File: src/rtl/pwm_capture_if.sv
// pwm_capture_if: signal bundle between a PWM capture block and its user.
//   i_en, i_pwm      : capture enable and raw (asynchronous) PWM input
//   o_dutyCycle      : recovered duty code, N bits
//   o_highCnt        : last measured high time, CNT_W bits
//   o_periodCnt      : last measured period, CNT_W bits
//   o_valid          : one-cycle pulse when the three results update
//   o_timeout        : no rising edge within 2*PERIOD_CLK_COUNT cycles
// master drives enable/input and reads results; slave is the capture block.
interface pwm_capture_if #(
  parameter int N     = 8,
  parameter int CNT_W = 22
);
  logic             i_en;
  logic             i_pwm;
  logic [N-1:0]     o_dutyCycle;
  logic [CNT_W-1:0] o_highCnt;
  logic [CNT_W-1:0] o_periodCnt;
  logic             o_valid;
  logic             o_timeout;

  modport master (output i_en, i_pwm,
                  input  o_dutyCycle, o_highCnt, o_periodCnt, o_valid, o_timeout);
  modport slave  (input  i_en, i_pwm,
                  output o_dutyCycle, o_highCnt, o_periodCnt, o_valid, o_timeout);
endinterface

File: src/rtl/pwm_capture.sv
// pwm_capture: measures high time and period of an asynchronous PWM input and
// recovers the duty code high_time / (PERIOD_CLK_COUNT >> N), saturated to
// 2^N-1, with a serial restoring divider (one quotient bit per cycle).
// Ports:
//   i_clk, i_rst_n : clock (rising edge), asynchronous active-low reset
//   bus (slave)    : i_en, i_pwm in; o_dutyCycle, o_highCnt, o_periodCnt,
//                    o_valid, o_timeout out (see pwm_capture_if)
// Optional: define PWM_CAPTURE_GLITCH_FILTER_EN to require the synchronized
// input to be stable for FILTER_LEN (>= 2) cycles before it is accepted.
module pwm_capture #(
  parameter int N                = 8,
  parameter int PERIOD_CLK_COUNT = 2000000,
  parameter int CNT_W            = 22,
  parameter int FILTER_LEN       = 4
) (
  input  logic         i_clk,
  input  logic         i_rst_n,
  pwm_capture_if.slave bus
);
  localparam int               STEP     = PERIOD_CLK_COUNT >> N;
  localparam int               IW       = $clog2(CNT_W + 1);
  localparam logic [CNT_W-1:0] TERM     = CNT_W'(2 * PERIOD_CLK_COUNT);
  localparam logic [CNT_W:0]   STEP_V   = (CNT_W + 1)'(STEP);
  localparam logic [N-1:0]     DUTY_MAX = '1;

  typedef enum logic [1:0] {ARM, HIGH, LOW} state_t;

  // ---------------- input path ----------------
  logic sync1, sync2, pin, pin_d, rise, fall;

  always_ff @(posedge i_clk or negedge i_rst_n) begin
    if (!i_rst_n) {sync2, sync1} <= 2'b00;
    else          {sync2, sync1} <= {sync1, bus.i_pwm};
  end

`ifdef PWM_CAPTURE_GLITCH_FILTER_EN
  // Accept a new level only once the last FILTER_LEN samples agree; both
  // edges pay the same delay so measured widths stay exact.
  logic [FILTER_LEN-1:0] hist;
  logic                  filt;
  always_ff @(posedge i_clk or negedge i_rst_n) begin
    if (!i_rst_n) begin
      hist <= '0;
      filt <= 1'b0;
    end else begin
      hist <= {hist[FILTER_LEN-2:0], sync2};
      if (&hist)       filt <= 1'b1;
      else if (~|hist) filt <= 1'b0;
    end
  end
  assign pin = filt;
`else
  // FILTER_LEN only shapes the filtered build; it folds away here.
  assign pin = sync2 & (FILTER_LEN >= 0);
`endif

  assign rise = pin & ~pin_d;
  assign fall = ~pin & pin_d;

  // ---------------- measurement FSM ----------------
  state_t           state_q, state_d;
  logic [CNT_W-1:0] cnt, hi_lat;
  logic             cnt_sat, cnt_start, latch_hi, close, tmo;

  assign cnt_sat = (cnt == TERM);

  always_comb begin
    state_d   = state_q;
    cnt_start = 1'b0;
    latch_hi  = 1'b0;
    close     = 1'b0;
    tmo       = 1'b0;
    case (state_q)
      ARM:  if (rise) begin state_d = HIGH; cnt_start = 1'b1; end
      HIGH: if (fall) begin state_d = LOW; latch_hi = 1'b1; end
            else if (cnt_sat) begin state_d = ARM; tmo = 1'b1; end
      // A rise coinciding with terminal count wins over the timeout.
      LOW:  if (rise) begin state_d = HIGH; cnt_start = 1'b1; close = 1'b1; end
            else if (cnt_sat) begin state_d = ARM; tmo = 1'b1; end
      default: state_d = ARM;
    endcase
    if (!bus.i_en) begin
      state_d   = ARM;
      cnt_start = 1'b0;
      latch_hi  = 1'b0;
      close     = 1'b0;
      tmo       = 1'b0;
    end
  end

  // cnt restarts at 1 on the rise cycle, so at the falling-edge detect it
  // equals the high width and at the next rise it equals the period.
  always_ff @(posedge i_clk or negedge i_rst_n) begin
    if (!i_rst_n) begin
      state_q <= ARM;
      pin_d   <= 1'b0;
      cnt     <= '0;
      hi_lat  <= '0;
    end else begin
      state_q <= state_d;
      pin_d   <= pin;
      if (!bus.i_en)                      cnt <= '0;
      else if (cnt_start)                 cnt <= CNT_W'(1);
      else if (state_q != ARM && !cnt_sat) cnt <= cnt + 1'b1;
      if (latch_hi) hi_lat <= cnt;
    end
  end

  // ---------------- divider and results ----------------
  logic             busy;
  logic [IW-1:0]    idx;
  logic [CNT_W-1:0] rem, quo, d_hi, d_per, rem_n, quo_n;
  logic [CNT_W:0]   trial, diff;
  logic             ge;

  // Dividend bits shift out of quo's MSB while quotient bits shift in.
  always_comb begin
    trial = {rem, quo[CNT_W-1]};
    diff  = trial - STEP_V;
    ge    = (trial >= STEP_V);
    rem_n = ge ? diff[CNT_W-1:0] : trial[CNT_W-1:0];
    quo_n = {quo[CNT_W-2:0], ge};
  end

  always_ff @(posedge i_clk or negedge i_rst_n) begin
    if (!i_rst_n) begin
      busy            <= 1'b0;
      idx             <= '0;
      rem             <= '0;
      quo             <= '0;
      d_hi            <= '0;
      d_per           <= '0;
      bus.o_valid     <= 1'b0;
      bus.o_timeout   <= 1'b0;
      bus.o_dutyCycle <= '0;
      bus.o_highCnt   <= '0;
      bus.o_periodCnt <= '0;
    end else begin
      bus.o_valid <= 1'b0;
      if (!bus.i_en) begin
        busy          <= 1'b0;
        rem           <= '0;
        quo           <= '0;
        bus.o_timeout <= 1'b0;
      end else if (tmo) begin
        busy            <= 1'b0;
        bus.o_timeout   <= 1'b1;
        bus.o_valid     <= 1'b1;
        bus.o_dutyCycle <= pin ? DUTY_MAX : '0;
        bus.o_highCnt   <= '0;
        bus.o_periodCnt <= '0;
      end else begin
        if (rise) bus.o_timeout <= 1'b0;
        if (busy) begin
          rem <= rem_n;
          quo <= quo_n;
          idx <= idx - 1'b1;
          // Last quotient bit: publish in the same edge so o_valid lands
          // CNT_W+1 cycles after the closing rise.
          if (idx == IW'(1)) begin
            busy            <= 1'b0;
            bus.o_valid     <= 1'b1;
            bus.o_dutyCycle <= (quo_n > CNT_W'(DUTY_MAX)) ? DUTY_MAX : quo_n[N-1:0];
            bus.o_highCnt   <= d_hi;
            bus.o_periodCnt <= d_per;
          end
        end
        // Closing edge while busy is an overrun: dropped, counting restarts.
        if (close && !busy) begin
          busy  <= 1'b1;
          idx   <= IW'(CNT_W);
          rem   <= '0;
          quo   <= hi_lat;
          d_hi  <= hi_lat;
          d_per <= cnt;
        end
      end
    end
  end
endmodule

File: src/flat_wrapper.sv
// flat-port wrapper written by rule: the top's interface ports become plain ports
module pwm_capture_flat 
#(
  parameter int N                = 8,
  parameter int PERIOD_CLK_COUNT = 2000000,
  parameter int CNT_W            = 22,
  parameter int FILTER_LEN       = 4
)
  (i_clk, i_rst_n, bus_i_en, bus_i_pwm, bus_o_dutyCycle, bus_o_highCnt, bus_o_periodCnt, bus_o_valid, bus_o_timeout);
  pwm_capture_if #(.N(N), .CNT_W(CNT_W)) bus_i ();
  input  logic i_clk;
  input  logic i_rst_n;
  input wire logic [$bits(bus_i.i_en)-1:0] bus_i_en;
  input wire logic [$bits(bus_i.i_pwm)-1:0] bus_i_pwm;
  output wire logic [$bits(bus_i.o_dutyCycle)-1:0] bus_o_dutyCycle;
  output wire logic [$bits(bus_i.o_highCnt)-1:0] bus_o_highCnt;
  output wire logic [$bits(bus_i.o_periodCnt)-1:0] bus_o_periodCnt;
  output wire logic [$bits(bus_i.o_valid)-1:0] bus_o_valid;
  output wire logic [$bits(bus_i.o_timeout)-1:0] bus_o_timeout;
  assign bus_i.i_en = bus_i_en;
  assign bus_i.i_pwm = bus_i_pwm;
  assign bus_o_dutyCycle = bus_i.o_dutyCycle;
  assign bus_o_highCnt = bus_i.o_highCnt;
  assign bus_o_periodCnt = bus_i.o_periodCnt;
  assign bus_o_valid = bus_i.o_valid;
  assign bus_o_timeout = bus_i.o_timeout;
  pwm_capture #(.N(N), .PERIOD_CLK_COUNT(PERIOD_CLK_COUNT), .CNT_W(CNT_W), .FILTER_LEN(FILTER_LEN)) u_core (.i_clk(i_clk), .i_rst_n(i_rst_n), .bus(bus_i));
endmodule
File: config.mk
export PLATFORM = ihp-sg13g2
export DESIGN_NAME = pwm_capture_flat
export DESIGN_NICKNAME = d
export VERILOG_FILES = /design/src/rtl/pwm_capture_if.sv /design/src/rtl/pwm_capture.sv /design/src/flat_wrapper.sv
export SDC_FILE = /design/constraint.sdc
export NUM_CORES = 1
export LEC_CHECK = 0
export ABC_AREA = 1
export ABC_CLOCK_PERIOD_IN_PS = 1310
export BUFFER_PORTS_ARGS = -buffer_cell sg13g2_buf_2
export CAP_MARGIN = 5
export CORE_AREA = 35 35 208 211
export CTS_CLUSTER_SIZE = 7
export DETAILED_ROUTE_END_ITERATION = 6
export DIE_AREA = 0 0 243 246
export GPL_ROUTABILITY_DRIVEN = 0
export PLACE_DENSITY = 0.76
export SYNTH_ARGS = -nofsm -noshare
export SYNTH_HDL_FRONTEND = slang
export SYNTH_SLANG_ARGS = --single-unit
File: constraint.sdc
create_clock -name i_clk -period 1.31 [get_ports i_clk]
set_input_delay 0.131 -clock i_clk [delete_from_list [all_inputs] [get_ports i_clk]]
set_output_delay 0.131 -clock i_clk [all_outputs]
set_load 0.05 [all_outputs]
==> results of run 1 <==
==> routing by layer <==
layer	track usage [%]	up-vias	wire length, um
Metal1	-	3821	-
Metal2	17.6	3545	18300
Metal3	10.4	382	13700
Metal4	0.199	2	2570
Metal5	0	-	5
==> stage by stage <==
| stage | utilization [%] | setup WS [ps] |
|---|---|---|
| 5_1_grt | 71.6 | -345 |
| 3_5_place_dp | 60.7 | -153 |
| 2_1_floorplan | - | -95.8 |
| 3_3_place_gp | 60.7 | -97.6 |
| 6_report | 71.6 | -266 |
| 4_1_cts | 68.7 | -145 |
==> Yosys cell counts, drive strengths merged, types with 12 or more instances <==
cell type  instances
nand2             91
buf               50
dfrbpq           197
a21o              12
nor3              28
nand3             28
mux2              21
a22oi             30
a21oi            100
nor2             100
o21ai             99
inv               96
==> worst max path at each step <==
stage	start	endpoint
6_report	u_core.cnt[0]	u_core.cnt[20]
5_1_grt	u_core.pin	u_core.rem[19]
4_1_cts	u_core.cnt[0]	u_core.cnt[21]
3_5_place_dp	u_core.cnt[3]	u_core.cnt[19]
3_3_place_gp	u_core.cnt[4]	u_core.cnt[21]
2_1_floorplan	u_core.cnt[0]	u_core.cnt[21]
==> cells by family (layout without fill, tap and decap cells) <==
kind of cell | count (synthesis) | after routing | share of synthesized area, %
AOI/OAI and AO/OA | 242 | 242 | 14.7
buffers and inverters | 146 | 480 | 6.05
xor gates and xnor gates | 7 | 7 | 0.651
muxes | 21 | 21 | 2.44
DFF | 197 | 197 | 61.9
and+or+nand+nor | 274 | 274 | 14.3
==> power by group through the flow <==
stage / Combinational (mW) / Clock, mW / Sequential [mW]
6_report: 0.671 / 5.51 / 9.01
5_1_grt: 0.739 / 5.77 / 9.05
3_3_place_gp: 0.517 / 0 / 9.04
3_5_place_dp: 0.533 / 0 / 9.04
2_1_floorplan: 0.298 / 0 / 8.95
4_1_cts: 0.561 / 5.50 / 8.98
==> sequential cells by signal, indices dropped and copies added, names as in the netlist <==
signal / count
u_core.cnt: 22
u_core.bus.o_valid: 1
u_core.d_hi: 22
u_core.d_per: 22
u_core.quo: 22
u_core.rem: 22
u_core.bus.o_dutyCycle: 8
u_core.bus.o_timeout: 1
u_core.idx: 5
u_core.busy: 1
u_core.state_q: 2
u_core.pin: 1
u_core.bus.o_periodCnt: 22
u_core.sync1: 1
u_core.hi_lat: 22
u_core.pin_d: 1
u_core.bus.o_highCnt: 22
==> cell type report <==
type | count | area share, %
Timing Repair Buffer | 327 | 18.3
Multi-Input combinational cell | 544 | 25.6
Sequential cell | 197 | 46.0
Inverter | 96 | 2.74
Clock inverter | 5 | 0.129
Clock buffer | 52 | 7.25
==> critical path, cell delays in order (launching register included) <==
cell      delay [ps]
dfrbpq_2         200
nand2_2           80
inv_4             30
nand3_1           80
nor2_2            60
nand4_1          150
nor3_2           140
nand4_1          200
nor3_2           180
buf_1            120
nand2_2           70
nand2_2           40
and3_1           100
==> repair_timing <==
item                                    4_1_cts  5_1_grt
hold buffers                                  1        0
resized for setup                            70      130
setup buffers                                49       25
endpoints found under the hold margin         1        0
pin swaps                                    19       29
endpoints found under the setup margin      133      168
==> impl_metrics.toml, run 1 <==
[critical_path]
r2r_slack_ps = -270
crit_type = "reg2reg"
rr_endpoint = "u_core.cnt[20]"
startpoint_type = "flip-flop"
cp.required_ps = 1570
crit_path_end_kind = "flip-flop"
path_max_fanout = 4
rr_startpoint = "u_core.cnt[0]"
rr_worst_depth = 12
arrival_ps = 1830

[layout]
seq_area_um2 = 9680
drive_gt1_share_pct = 27.4
area_delta_synth_final_pct = 34.9
final_cells = 1221
final_cell_area_um2 = 21100
nNetsFinal = 1219
num-fill-cells = 1122
final_cell_mix = "dfrbpq_1, buf_1, o21ai_1"
final_common_cell = "dfrbpq_1"
antenna_cells = 0
multiInputGateArea_um2 = 5390

[placement]
post_dp_cell_area_um2 = 17800
dp_cells = 1110
port_buffers = 57
dp_hpwl_um = 22700

[sta]
drv_fanout = 1
rsz0062_at_grt = "yes"
hold_viol_final = 0
skew_ps = 7.62
relSlewSlack_pct = 89.5
slew_viol_final = 0
setup_viol = 133
worst_pin_slew_ps = 262
fmax_mhz = 635
period_needed_ps = 1580
worst_slack_ps = -266
finalCritPeriodShare_pct = 120
holdWs_ps = 68.5
fin_setup_tns_ps = -14260

[logic_synthesis]
avgSynthCellArea_um2 = 17.6
syn_area_um2 = 15600
synth_seq_area_share_pct = 61.9
synth_nets = 891
synth_top_area_share_pct = 61.9
syn-instance-count = 887
yosys_warnings = 1
ys_ff_latch = 197
synth_ff_type = "dfrbpq_1"
synthTopCellsByArea = "dfrbpq_1, a21oi_1, o21ai_1"
synth_top_area_cell = "dfrbpq_1"
synth_cell_types = 32

[die]
tap_cells = 0
die-area_um2 = 59800
rows = 45
fp.dieH_um = 246
die_w_um = 243
io_pins = 58
core_um2 = 29400
initial_utilization_pct = 53.1

[hold_path]
hold_path_class = "in2reg"
min_path_cells = 4
holdPathEnd = "u_core.bus.o_timeout"
hp-start = "bus_i_en"

[flow_run]
max_cap_violations = 0

[cts]
path_clk_slew_ps = 30
clk_latency_ps = 380
cts_tree = "done"
cts-root-buf = "buf_8"
cts-buffers-inserted = 49
htree_levels = 5
ctsLongestPathBuffers = 3
cts_num_sinks = 197

[power]
p_leak_nw = 736
p_comb_share_pct = 4.4
clkPwrFrac_pct = 36.3
power.switching_mw = 2.49
netSwitchingFraction_pct = 16.4
power_density_nw_per_um2 = 722
seqPwrFrac_pct = 59.3
p_total_mw = 15.2
p_int_mw = 12.7
vdd_ir_drop_max_uv = 15000

[drt]
via_count = 7750
drc = 0
ant_nets = 0
wl_um = 34600
drt_iter0_markers = 590
wl_per_cell_um = 28.3
dr.pass1.iters = 5
routed_via_density = 6.35

[global_route]
grt_max_degree = 17
grt_use_total_pct = 6.89
grt_pass1_vias = 7406
grt_overflow = 0
antenna_found_initial = 0
grt_pass1_wl_um = 49300

[run_status]
status = "finished, violations left"
violations = "fanout limit, setup timing"
(Power assumes the default switching activity.)
==> run 2: changes to the inputs <==
ABC_AREA = 0   (was 1)
CORE_AREA = 35 35 213 216   (was 35 35 208 211)
DIE_AREA = 0 0 248 251   (was 0 0 243 246)
==> run 2 against run 1 <==
The run still ends with fanout limit, setup timing unresolved. Power is 6.0% lower. Clock skew is 3.5 ps higher. Routed wire length is 5.8% lower. Cell area is 0.92% lower. Sequential share of layout area is 0.33 points higher. Maximum frequency is 11% higher. Final cell count is 3.4% lower. Sequential cell count stayed put. Clock power is 1% lower. Critical path depth is 3 lower. Critical endpoint is now u_core.quo[7]. Largest cell class unchanged.
==> impl_metrics.toml, run 2 <==
[cts]
clk_latency_ps = 370
path_clk_slew_ps = 30
cts_tree = "done"
cts-buffers-inserted = 49
cts-root-buf = "buf_8"
ctsLongestPathBuffers = 3
cts_num_sinks = 197
htree_levels = 5

[sta]
worst_pin_slew_ps = 293
drv_fanout = 1
slew_viol_final = 0
relSlewSlack_pct = 88.3
holdWs_ps = 6.23
hold_viol_final = 0
skew_ps = 11.1
finalCritPeriodShare_pct = 108
fmax_mhz = 707
rsz0062_at_grt = "yes"
setup_viol = 69
worst_slack_ps = -104
period_needed_ps = 1410

[critical_path]
cpMaxStageDelayCell = "or4_1"
crit_family = "simple AND/OR/NAND/NOR gates"
cp.required_ps = 1560
crit_type = "reg2reg"
cpPeakStageDelay_ps = 280
startpoint_type = "flip-flop"
path_max_fanout = 7
path_buf_inv = 4
crit_chain = "nor2b_1 -> nand4_1 -> buf_4 -> buf_8 -> or4_1 -> buf_8 -> buf_2 -> nand3_1 -> nand3_1"
crit_path_end_kind = "flip-flop"
arrival_ps = 1660

[placement]
port_buffers = 57
dp_slack_ps = -164
post_dp_cell_area_um2 = 18600
dp_hpwl_um = 23300

[logic_synthesis]
syn_area_um2 = 16900
ys_ff_latch = 197
synth_ff_type = "dfrbpq_1"
yosys_warnings = 1
avgSynthCellArea_um2 = 18.6
synth_top_area_cell = "dfrbpq_1"
synthTopCellsByArea = "dfrbpq_1, o21ai_1, mux2_1"
synth_nets = 910
synth_common_cells = "dfrbpq_1, o21ai_1, nand2_1"
yosysMostFrequentCell = "dfrbpq_1"
synth_seq_area_share_pct = 57.3
synth_cell_types = 36
synth_top_area_share_pct = 57.3
syn-instance-count = 906

[die]
die_w_um = 248
initial_utilization_pct = 53.4
tap_cells = 0
core_um2 = 31600
fp.dieH_um = 251
die-area_um2 = 62200
rows = 47
io_pins = 58

[drt]
wl_um = 32500
drt_iter0_markers = 442
routed_via_density = 6.33
via_count = 7473
drc = 0
ant_nets = 0
wl_per_cell_um = 27.6
dr.pass1.iters = 5

[power]
p_leak_nw = 855
power_density_nw_per_um2 = 685
vdd_ir_drop_max_uv = 56200
p_total_mw = 14.3

[layout]
final_cell_mix = "dfrbpq_1, buf_1, o21ai_1"
utilization_pct = 66.1
area_delta_synth_final_pct = 23.8
final_cell_area_um2 = 20900
drive_gt1_share_pct = 19.7
antenna_cells = 0
num-fill-cells = 1382
nNetsFinal = 1181
final_common_cell = "dfrbpq_1"

[flow_run]
max_cap_violations = 0

[hold_path]
hold_path_class = "in2reg"

[global_route]
antenna_found_initial = 0
grt_use_total_pct = 6.76
grt_pass1_vias = 7630
grt_pass1_wl_um = 50400
grt_max_degree = 17
grt_overflow = 0

[run_status]
status = "finished, violations left"
violations = "fanout limit, setup timing"
-- run 2: cell types whose count changed after synthesis, moves of 11 or more --
cell	previous run	this run
nor3_1	26	11
nor2_1	94	45
a221oi_1	1	12
buf_2	4	17
mux2_1	21	48
nand3_1	28	59
a21oi_1	100	6
buf_8	0	13
a22oi_1	30	46
xor2_1	1	18
inv_1	92	42
nand2b_1	5	52
-- run 2: final cells by class --
| type | count | area [um2] | area share [%] |
|---|---|---|---|
| flip-flops and latches | 197 | 9660 | 46.3 |
| multi-input cells | 589 | 6160 | 29.5 |
| repair buffers | 298 | 3290 | 15.8 |
| clock buffers | 49 | 1500 | 7.21 |
| inverters | 42 | 229 | 1.10 |
| clock inverters | 5 | 27.2 | 0.130 |
-- run 2: power breakdown --
group	internal (mW)	switching, mW
clock network	3.63	1.82
registers	8.30	0.0727
logic	0.189	0.275
total	12.1	2.16
-- run 2: logic make-up (layout without fill, tap and decap cells) --
family          after synthesis  in the layout  synth area share [%]
mux                          50             50                  5.40
buf+inv                     120            394                  6.60
simple gates                338            338                  18.1
compound gates              172            172                  10.2
xor+xnor                     29             29                  2.50
flops                       197            197                  57.3
-- run 2: metal layers --
metal / up-vias / GRT usage (%) / routed length, um
Metal1: 3841 / - / -
Metal2: 3421 / 16.9 / 17100
Metal3: 207 / 10.7 / 14200
Metal4: 4 / 0.146 / 1250
Metal5: - / 0 / 6
-- run 2: tightest hold or removal path: stages --
cell     delay (ps)
buf_2            70
inv_1            90
a21oi_1          50
-- run 2: through the flow --
step / instances / TNS [ps]
final: 1180 / -4020
after global routing: 1180 / -11810
after CTS: 1167 / -2930
after detailed placement: 1097 / -11210
after global placement: 1096 / -7990
after floorplan: 906 / 0
-- run 2: worst paths after layout --
path	start	to	slack, ps	cells after the start
worst max-delay path	u_core.cnt[11]	u_core.quo[7]	-100	9
worst min-delay path	bus_i_en	u_core.cnt[0]	6	3
worst max register to register	u_core.cnt[11]	u_core.quo[7]	-100	9
worst min register to register	u_core.sync1	u_core.pin	200	0
max in group asynchronous	i_rst_n	u_core.d_hi[6]	680	5
min in group asynchronous	i_rst_n	u_core.state_q[1]	40	1
-- run 2: repair_timing --
action,4_1_cts,5_1_grt
hold buffers,1,0
setup endpoints to repair,115,127
hold endpoints to repair,1,0
pin swaps,43,17
resized for setup,27,32
setup buffers,18,15
==> run 3: changes to the inputs <==
CORE_AREA = 35 35 237 240   (was 35 35 213 216)
DIE_AREA = 0 0 272 275   (was 0 0 248 251)
PLACE_DENSITY = 0.61   (was 0.76)
==> run 3 against run 2 <==
Critical path depth shrank 1. Utilization down 14 points. Routed wire length is essentially flat. Final cell count shrank 0.42%. Critical path type unchanged. Global-route usage fell by 1.2 points. Sequential power about the same. Worst hold slack better by 51 ps. Count of clock-buffer cells in the layout unchanged. Largest power group unchanged. Sequential share of layout area fell by 0.61 points. The run still ends with fanout limit, setup timing unresolved. Combinational power increased by 0.9%. Critical endpoint is now u_core.idx[2].
==> impl_metrics.toml, run 3 (synthesis results as in run 2) <==
[placement]
dp_slack_ps = -138
port_buffers = 57
dp_hpwl_um = 24700

[cts]
path_clk_slew_ps = 30
cts_tree = "done"
ctsLongestPathBuffers = 3
clk_latency_ps = 380
cts_num_sinks = 197
htree_levels = 5
cts-buffers-inserted = 49
cts-root-buf = "buf_8"

[global_route]
grt_pass1_wl_um = 49600
grt_overflow = 0
antenna_found_initial = 0
grt_pass1_vias = 7441
grt_max_degree = 17
grt_use_total_pct = 5.58

[layout]
area_delta_synth_final_pct = 25.4
antenna_cells = 0
final_common_cell = "dfrbpq_1"
final_cell_mix = "dfrbpq_1, buf_1, o21ai_1"
drive_gt1_share_pct = 20.1
nNetsFinal = 1176
utilization_pct = 52.3

[critical_path]
startpoint_type = "flip-flop"
crit_type = "reg2reg"
rr_worst_depth = 8
crit_path_end_kind = "flip-flop"
path_max_fanout = 5
arrival_ps = 1620
cp.required_ps = 1560
r2r_slack_ps = -50

[sta]
setup_viol = 64
skew_ps = 13.0
drv_fanout = 1
hold_viol_final = 0
period_needed_ps = 1360
fmax_mhz = 735
worst_slack_ps = -51.4
rsz0062_at_grt = "yes"
worst_pin_slew_ps = 257
slew_viol_final = 0
relSlewSlack_pct = 89.7
fin_setup_tns_ps = -1220
finalCritPeriodShare_pct = 104

[drt]
ant_nets = 0
routed_via_density = 6.19
dr.pass1.iters = 4
wl_um = 32600
drc = 0
via_count = 7268
wl_per_cell_um = 27.7
drt_iter0_markers = 296

[power]
vdd_ir_drop_max_uv = 14900
p_leak_nw = 1370
power_density_nw_per_um2 = 676

[die]
initial_utilization_pct = 41.7
core_um2 = 40400
die_w_um = 272
rows = 53
die-area_um2 = 74800
tap_cells = 0
fp.dieH_um = 275
io_pins = 58

[run_status]
status = "finished, violations left"
violations = "fanout limit, setup timing"

[flow_run]
max_cap_violations = 0

[hold_path]
hold_path_class = "in2async"
-- run 3: cell types whose count changed in the layout (fill, tap and decap cells not counted), sizes merged --
| cell | delta |
|---|---|
| buf | -5 |
-- run 3: what timing repair did --
action,4_1_cts,5_1_grt
endpoints found under the hold margin,1,0
pin swaps,23,44
setup buffers,11,11
endpoints found under the setup margin,82,117
gates resized for setup,29,44
hold buffers,1,0
-- run 3: per-stage QoR --
step                power, mW  instance area [um2]  instances  hold WS (ps)
global route             14.6                21100       1175          44.2
global placement         8.89                18700       1099           184
CTS                      14.3                20700       1164          44.3
finish                   14.3                21100       1175          57.6
floorplan                8.66                16900        906           163
detailed placement       8.90                18700       1100           185
-- run 3: worst max-delay path, cell delays in order, from the launching register on --
cell	delay, ps
dfrbpq_1	180
nor4_2	140
nand4_1	170
buf_4	130
nor4_2	150
buf_8	150
buf_16	80
or3_2	90
mux2_1	150
-- run 3: area by class of cell --
type	count	area (um2)
Fill cell	2192	19200
Sequential cell	197	9660
Multi-Input combinational cell	589	6180
Timing Repair Buffer	293	3550
Clock buffer	49	1500
Inverter	42	229
Clock inverter	5	27.2
-- run 3: final timing paths --
kind                          startpoint                  endpoint
setup / recovery           u_core.cnt[4]             u_core.idx[2]
hold / removal                   i_rst_n  u_core.bus.o_highCnt[15]
setup reg to reg           u_core.cnt[4]             u_core.idx[2]
hold reg to reg             u_core.sync1                u_core.pin
max in group asynchronous        i_rst_n            u_core.quo[18]
min in group i_clk              bus_i_en             u_core.cnt[0]
-- run 3: layer usage --
metal   GRT usage [%]  part of all wire (%)  routed length [um]
Metal3           9.19                    45               14700
Metal2           13.4                    53               17100
Metal5              0                     0                   0
Metal4         0.0618                   2.3                 741
-- run 3: power breakdown --
group | switching [mW] | internal, mW
clock network | 1.82 | 3.64
logic | 0.272 | 0.195
registers | 0.0692 | 8.30
